[config.mk]
export PLATFORM = ihp-sg13g2
export DESIGN_NAME = simon_playback_sequencer_flat
export DESIGN_NICKNAME = d
export VERILOG_FILES = /design/src/rtl/simon_playback_sequencer_if.sv /design/src/rtl/simon_playback_sequencer.sv /design/src/flat_wrapper.sv
export SDC_FILE = /design/constraint.sdc
export NUM_CORES = 1
export LEC_CHECK = 0
export BUFFER_PORTS_ARGS = -buffer_cell sg13g2_buf_2
export CAP_MARGIN = 20
export CORE_MARGIN = 17
export CORE_UTILIZATION = 35
export CTS_CLUSTER_SIZE = 5
export DETAILED_ROUTE_END_ITERATION = 10
export PLACE_DENSITY = 0.65
export SLEW_MARGIN = 20
export SYNTH_ARGS = -nofsm -noshare
export SYNTH_HDL_FRONTEND = slang
export SYNTH_SLANG_ARGS = --single-unit
[constraint.sdc]
create_clock -name clk -period 1.23 [get_ports clk]
set_input_delay 0.246 -clock clk [delete_from_list [all_inputs] [get_ports clk]]
set_output_delay 0.246 -clock clk [all_outputs]
set_load 0.005 [all_outputs]
[src/rtl/simon_playback_sequencer_if.sv]
// Playback bus between the Simon game controller, the pattern register file and the sequencer.
interface simon_playback_sequencer_if #(
  parameter int ADDR_W = 6,
  parameter int PAT_W  = 4
);
  logic              start;
  logic              abort;
  logic [ADDR_W-1:0] last;
  logic [PAT_W-1:0]  rd_data;
  logic [ADDR_W-1:0] rd_addr;
  logic [PAT_W-1:0]  pattern_leds;
  logic              busy;
  logic              done;

  modport master (
    output start, abort, last, rd_data,
    input  rd_addr, pattern_leds, busy, done
  );

  modport slave (
    input  start, abort, last, rd_data,
    output rd_addr, pattern_leds, busy, done
  );
endinterface

[src/rtl/simon_playback_sequencer.sv]
// Timed Simon playback: walks the pattern register file 0..last, showing each entry for ON_CYCLES
// then blanking for OFF_CYCLES. The blank gap is only built when SIMON_PLAYBACK_GAP_EN is defined.
module simon_playback_sequencer #(
  parameter int ADDR_W     = 6,
  parameter int PAT_W      = 4,
  parameter int ON_CYCLES  = 8,
  parameter int OFF_CYCLES = 4
) (
  input logic                       clk,
  input logic                       rst_n,
  simon_playback_sequencer_if.slave bus
);
  localparam int MAX_C = (ON_CYCLES > OFF_CYCLES) ? ON_CYCLES : OFF_CYCLES;
  localparam int CW    = (MAX_C > 1) ? $clog2(MAX_C) : 1;

  typedef enum logic [2:0] {
    IDLE  = 3'd0,
    FETCH = 3'd1,
    SHOW  = 3'd2,
    GAP   = 3'd3,
    DONE  = 3'd4
  } state_t;

  state_t            state, state_n;
  logic [CW-1:0]     cnt, cnt_n;
  logic [ADDR_W-1:0] addr, addr_n;
  logic [ADDR_W-1:0] last_q, last_n;
  logic [PAT_W-1:0]  leds, leds_n;
  logic              busy, done;

  always_ff @(posedge clk or negedge rst_n) begin
    if (!rst_n) begin
      state  <= IDLE;
      cnt    <= '0;
      addr   <= '0;
      last_q <= '0;
      leds   <= '0;
      busy   <= 1'b0;
      done   <= 1'b0;
    end else begin
      state  <= state_n;
      cnt    <= cnt_n;
      addr   <= addr_n;
      last_q <= last_n;
      leds   <= leds_n;
      busy   <= (state_n != IDLE);
      done   <= (state_n == DONE);
    end
  end

  always_comb begin
    state_n = state;
    cnt_n   = cnt;
    addr_n  = addr;
    last_n  = last_q;
    leds_n  = leds;
    case (state)
      IDLE: begin
        leds_n = '0;
        if (bus.start && !bus.abort) begin
          last_n  = bus.last;
          addr_n  = '0;
          state_n = FETCH;
        end
      end
      FETCH: begin
        leds_n  = bus.rd_data;
        cnt_n   = CW'(ON_CYCLES - 1);
        state_n = SHOW;
      end
      SHOW: begin
        if (cnt == '0) begin
          leds_n = '0;
`ifdef SIMON_PLAYBACK_GAP_EN
          cnt_n   = CW'(OFF_CYCLES - 1);
          state_n = GAP;
`else
          // no gap: step straight to the next fetch; compare before incrementing so addr never wraps
          if (addr == last_q) state_n = DONE;
          else begin
            addr_n  = addr + 1'b1;
            state_n = FETCH;
          end
`endif
        end else begin
          cnt_n = cnt - 1'b1;
        end
      end
`ifdef SIMON_PLAYBACK_GAP_EN
      GAP: begin
        leds_n = '0;
        if (cnt == '0) begin
          if (addr == last_q) state_n = DONE;
          else begin
            addr_n  = addr + 1'b1;
            state_n = FETCH;
          end
        end else begin
          cnt_n = cnt - 1'b1;
        end
      end
`endif
      DONE: begin
        leds_n  = '0;
        state_n = IDLE;
      end
      default: begin
        leds_n  = '0;
        state_n = IDLE;
      end
    endcase
    // abort leaves rd_addr where it was so the controller can see how far playback got
    if (bus.abort && state != IDLE) begin
      state_n = IDLE;
      leds_n  = '0;
      addr_n  = addr;
    end
  end

  assign bus.rd_addr      = addr;
  assign bus.pattern_leds = leds;
  assign bus.busy         = busy;
  assign bus.done         = done;
endmodule

[src/flat_wrapper.sv]
// flat-port wrapper written by rule: the top's interface ports become plain ports
module simon_playback_sequencer_flat 
#(
  parameter int ADDR_W     = 6,
  parameter int PAT_W      = 4,
  parameter int ON_CYCLES  = 8,
  parameter int OFF_CYCLES = 4
)
  (clk, rst_n, bus_start, bus_abort, bus_last, bus_rd_data, bus_rd_addr, bus_pattern_leds, bus_busy, bus_done);
  simon_playback_sequencer_if #(.ADDR_W(ADDR_W), .PAT_W(PAT_W)) bus_i ();
  input logic clk;
  input logic rst_n;
  input wire logic [$bits(bus_i.start)-1:0] bus_start;
  input wire logic [$bits(bus_i.abort)-1:0] bus_abort;
  input wire logic [$bits(bus_i.last)-1:0] bus_last;
  input wire logic [$bits(bus_i.rd_data)-1:0] bus_rd_data;
  output wire logic [$bits(bus_i.rd_addr)-1:0] bus_rd_addr;
  output wire logic [$bits(bus_i.pattern_leds)-1:0] bus_pattern_leds;
  output wire logic [$bits(bus_i.busy)-1:0] bus_busy;
  output wire logic [$bits(bus_i.done)-1:0] bus_done;
  assign bus_i.start = bus_start;
  assign bus_i.abort = bus_abort;
  assign bus_i.last = bus_last;
  assign bus_i.rd_data = bus_rd_data;
  assign bus_rd_addr = bus_i.rd_addr;
  assign bus_pattern_leds = bus_i.pattern_leds;
  assign bus_busy = bus_i.busy;
  assign bus_done = bus_i.done;
  simon_playback_sequencer #(.ADDR_W(ADDR_W), .PAT_W(PAT_W), .ON_CYCLES(ON_CYCLES), .OFF_CYCLES(OFF_CYCLES)) u_core (.clk(clk), .rst_n(rst_n), .bus(bus_i));
endmodule
* Yosys cells after proc, flatten, opt, wreduce, memory -nomap -nowiden
Cells that the tools add are included.
** Word-level totals
- Input bits :: 14
- Flip-flop bits (word level) :: 24
- Output and inout bits :: 12
- Word-level logic and storage cells :: 45
** Operators by class
- Reduce and logical (&&, ||, !) cells :: 12
- Bitwise logic cells :: 1
- Equality and inequality tests :: 9
- Add/sub/neg operators :: 2
- Muxes and demuxes :: 14
** Operators by type and width (count)
- 2-to-1 mux 6 bit :: 3
- 2-to-1 mux 3 bit :: 5
- one-hot mux 6 bit (2 select lines) :: 1
- one-hot mux 3 bit (3 select lines) :: 1
- 2-to-1 mux 4 bit :: 2
- one-hot mux 4 bit (2 select lines) :: 1
- adder 6 x 1 -> 6 bit (second input constant) :: 1
- equality test 6 bit :: 1
- zero test 3 bit :: 2
- one-hot mux 3 bit (2 select lines) :: 1
- nonzero test 3 bit :: 2
- AND reduction 5 bit :: 1
- inequality test 2 x 1 -> 1 bit (second input constant) :: 2
- inequality test 2 bit (second input constant) :: 2
- AND reduction 2 bit :: 2
- nonzero test 2 bit :: 2
- equality test 3 x 1 -> 1 bit (second input constant) :: 1
- equality test 3 x 2 -> 1 bit (second input constant) :: 1
- equality test 3 bit (second input constant) :: 1
- inequality test 3 x 1 -> 1 bit (second input constant) :: 1
- subtractor 3 x 1 -> 3 bit (second input constant) :: 1
- logical AND 1 bit :: 2
- zero test 1 bit :: 1
- NOT 1 bit :: 1

* Depth between registers and ports, before layout
- Word-level depth :: 6
- Mapped depth :: 7
- Depth with buffers taken out :: 5

* Worst setup path after synthesis
OpenSTA, ideal clock, no wires.
- Path type :: register -> register
- From :: reg u_core.cnt[0]
- To :: reg u_core.addr[0], in the netlist u_core.bus.rd_addr[0]
- Path buffers :: 1
- Arrival :: 0.909 ns
- Data required time :: 1.107 ns
- Period minus slack after synthesis :: 1.032 ns
- Path slack :: 0.198 ns
- Cell stages (with the launch flop) :: 7
- Setup time :: 0.123 ns
- Cell sequence :: dfrbpq_1 or3_1 or4_1 a21oi_2 or2_1 buf_8 o21ai_1
** On the way
- Word-level cells in the longest chain between the ends :: 3
** RTL lines
- start: declaration :: RTL line simon_playback_sequencer.sv:25 : logic [CW-1:0] cnt, cnt_n;
- start signal: assignment :: RTL line simon_playback_sequencer.sv:42 : cnt <= cnt_n;
- zero test 3 bit :: RTL line simon_playback_sequencer.sv:72 : if (cnt == '0) begin
- inequality test 2 x 1 -> 1 bit (no line)
- AND reduction 5 bit (no line)
- end signal: assignment :: RTL line simon_playback_sequencer.sv:43 : addr <= addr_n;
- end: declaration :: RTL line simon_playback_sequencer.sv:26 : logic [ADDR_W-1:0] addr, addr_n;
Every way passes these cells.
A chain may end at the register's enable or synchronous reset.

* Final worst setup path
- From :: reg u_core.cnt[0]
- To :: reg u_core.addr[3], in the netlist u_core.bus.rd_addr[3]
Same word-level chain as after synthesis.

==> run metrics <==
outcome finished, final reports clean; Avg Cell Area, Syn 17.5 um^2; first-pass GRT wire length 6120 um; Cell Chain, Critical Path or3_1 > or4_1 > a21oi_2 > buf_1 > a22oi_1 > o21ai_1; Post-Route Utilization 43.5%; die area 0.0123 mm^2; Core Region around 0.0055 mm^2; Clock Tree Root buf_4; complex-gate fraction of the synthesized area 12.1%; RSZ-0062 raised after global routing no; Final nets 168; via count 941; Die Height 111 um; Flop pwr share 71.0%; first drt pass iteration count 4; CP Class reg -> reg; HPWL Detailed slightly above 3000 um; max-fanout violation count 0; pin count of the biggest net entering global routing 9; # diodes 0; Data arrival, critical path 1.20 ns; initial antenna violation count 0; final worst-path cycle share about 93%; Pint between 1 and 1.5 mW; Clock Latency Late Sink 0.19 ns; final setup violating endpoints 0; max-cap viol count 0; Starting Density 37.7%; Tot GR Track Use between 4 and 5%; top cell type's share of synthesized area between 50% and 60%; 1st-iter DRT viols 49; clock buffer depth 2; chip width 111 um; gr ovfl total 0; Slowest-stage cell, CP dfrbpq_1; final hold vios 0; Synth Cell Area 0.00206 mm^2; post-synth top area cell dfrbpq_1; clk slew on worst S/H paths 0.04 ns; FF+latch area 0.00113 mm^2; well tap count 0; flops & latches, synth 23; # Post-CTS Setup Buffers 0; vias in the first global route 963; top cells by area, synth dfrbpq_1, nor2_1, mux2_1, a22oi_1, o21ai_1; Worst VDD drop 3030 uV; CP Max Fanout 7; CP endpoint kind flop; Worst setup SP type flop; H-tree Lvls 2; Layout area overhead 15.5%; Simple-Gate Fraction of Synth Area 19.1%; P_sw between 0.3 and 0.4 mW; CTS-repair resized insts 0; Placement Rows 19; setup tns final 0 ns; multiplexer share of the synthesized area 5.27%; Post-DRT Antenna Nets 0; Critical Path RT 1.29 ns; # port buffers 25; sw frac 18.0%; DR vias/cell 6.15; ratio of cells with drive above 1 in the final layout 22.9%; clk_skew 0.00400 ns; I/O pin cnt 26; CP peak stage delay about 0.24 ns; Clock Power Share 18.4%; Post-Syn Instances 118; WL final between 3000 and 4000 um; TritonCTS Buffers 5; Ys Warns 1; sequential area share after synthesis 54.6%; largest family of logic cells by synthesized area simple AND/OR/NAND/NOR gates; post-synthesis xor/xnor area fraction 4.22%; post-synth cell types 23; hold_buf cts 0; Tmin final 1.14 ns; pwr/cell area 701 mW/mm^2; wire per inst 24.5 um; area of the multi-input gates 842 um^2; fill count 350; placer congestion estimate 0.510; Final Max Slew Viols 0; Syn Nets 132; CTS tree done; Achievable Freq ~0.88 GHz; pin slew with the least headroom to its limit between 0.2 and 0.3 ns; relative slew slack 88.8%; Comb power frac between 10% and 20%; worst hold path type in -> reg; Static Leak 202 nW; clk sinks 23; drc violations 0
path summary, 6_finish.rpt:
check	startpoint	to	slack (ns)	cells after the start
min	bus_last[2]	u_core.last_q[2]	0.25	2
min in group asynchronous	rst_n	u_core.bus.rd_addr[5]	0.28	1
min reg2reg	u_core.bus.pattern_leds[0]	u_core.bus.pattern_leds[0]	0.31	2
max in group asynchronous	rst_n	u_core.state[1]	0.66	2
max reg2reg	u_core.cnt[0]	u_core.bus.rd_addr[3]	0.09	6
max	u_core.cnt[0]	u_core.bus.rd_addr[3]	0.09	6
cells in the mapped netlist:
| library cell | count |
|---|---|
| a21oi_2 | 1 |
| or3_1 | 1 |
| nand2b_1 | 2 |
| nor2_1 | 18 |
| mux2_1 | 6 |
| buf_8 | 1 |
| inv_1 | 11 |
| and4_1 | 1 |
| nand3_1 | 1 |
| dfrbpq_1 | 23 |
| nor3_1 | 5 |
| or3_2 | 1 |
| nand2b_2 | 1 |
| a22oi_1 | 10 |
| xor2_1 | 6 |
| or4_1 | 1 |
| nand2_1 | 6 |
| nor4_2 | 1 |
| and2_1 | 4 |
| or2_1 | 2 |
| buf_1 | 2 |
| a21oi_1 | 3 |
| o21ai_1 | 11 |
power by group through the flow:
stage          clock network, mW  logic, mW  registers [mW]
3_5_place_dp                   0      0.179            1.20
2_1_floorplan                  0      0.129            1.18
3_3_place_gp                   0      0.172            1.19
4_1_cts                    0.318      0.180            1.19
5_1_grt                    0.348      0.200            1.20
6_report                   0.307      0.178            1.19
worst max-delay path: cells and delay by family, from the launching register on:
kind	cells	cell delay, ns
buffers and inverters	1	0.13
AO/OA/AOI/OAI	3	0.24
AND/OR/NAND/NOR	2	0.41
flip-flops	1	0.24
per-layer routing:
metal / vias up / wire length (um) / track usage [%]
Metal2: 427 / 1850 / 11.1
Metal4: 0 / 124 / 0
Metal3: 24 / 1780 / 7.37
Metal5: - / 0 / 0
Metal1: 490 / - / -
cell families after synthesis:
group                  Yosys count
AND/OR/NAND/NOR                 44
AO/OA/AOI/OAI                   25
flip-flops                      23
buffers and inverters           14
multiplexers                     6
XOR/XNOR                         6
registers in the layout, indices dropped and copies added (netlist names):
name / flops
u_core.bus.busy: 1
u_core.bus.done: 1
u_core.bus.pattern_leds: 4
u_core.bus.rd_addr: 6
u_core.cnt: 3
u_core.last_q: 6
u_core.state: 2
cells in the final DEF, fill, tap and decap left out, types with 2 or more instances in the layout:
master and instances:
buf_2 25, dfrbpq_1 23, nor2_1 18, inv_1 12, o21ai_1 11, a22oi_1 10
buf_1 7, nand2_1 6, xor2_1 6, mux2_1 6, nor3_1 5, buf_4 5
and2_1 4, a21oi_1 3, nand2b_1 2
stage by stage:
stage	hold WS [ns]	total power [mW]	worst slack [ns]	std cells	instance area (um^2)
CTS	0.239	1.68	0.0815	153	2380
global route	0.233	1.74	0.0192	153	2380
detailed placement	0.296	1.38	0.110	147	2300
floorplan	0.285	1.31	0.198	118	2060
finish	0.248	1.67	0.0890	153	2380
global placement	0.290	1.37	0.147	147	2300
area by class of cell:
class                   count  share of cell area, %
repair buffers             32                   11.6
clock inverters             1                  0.228
multi-input cells          81                   35.3
inverters                  11                   2.51
flip-flops and latches     23                   47.3
clock buffers               5                   3.04
No activity file was read; power rests on OpenSTA's default activity.
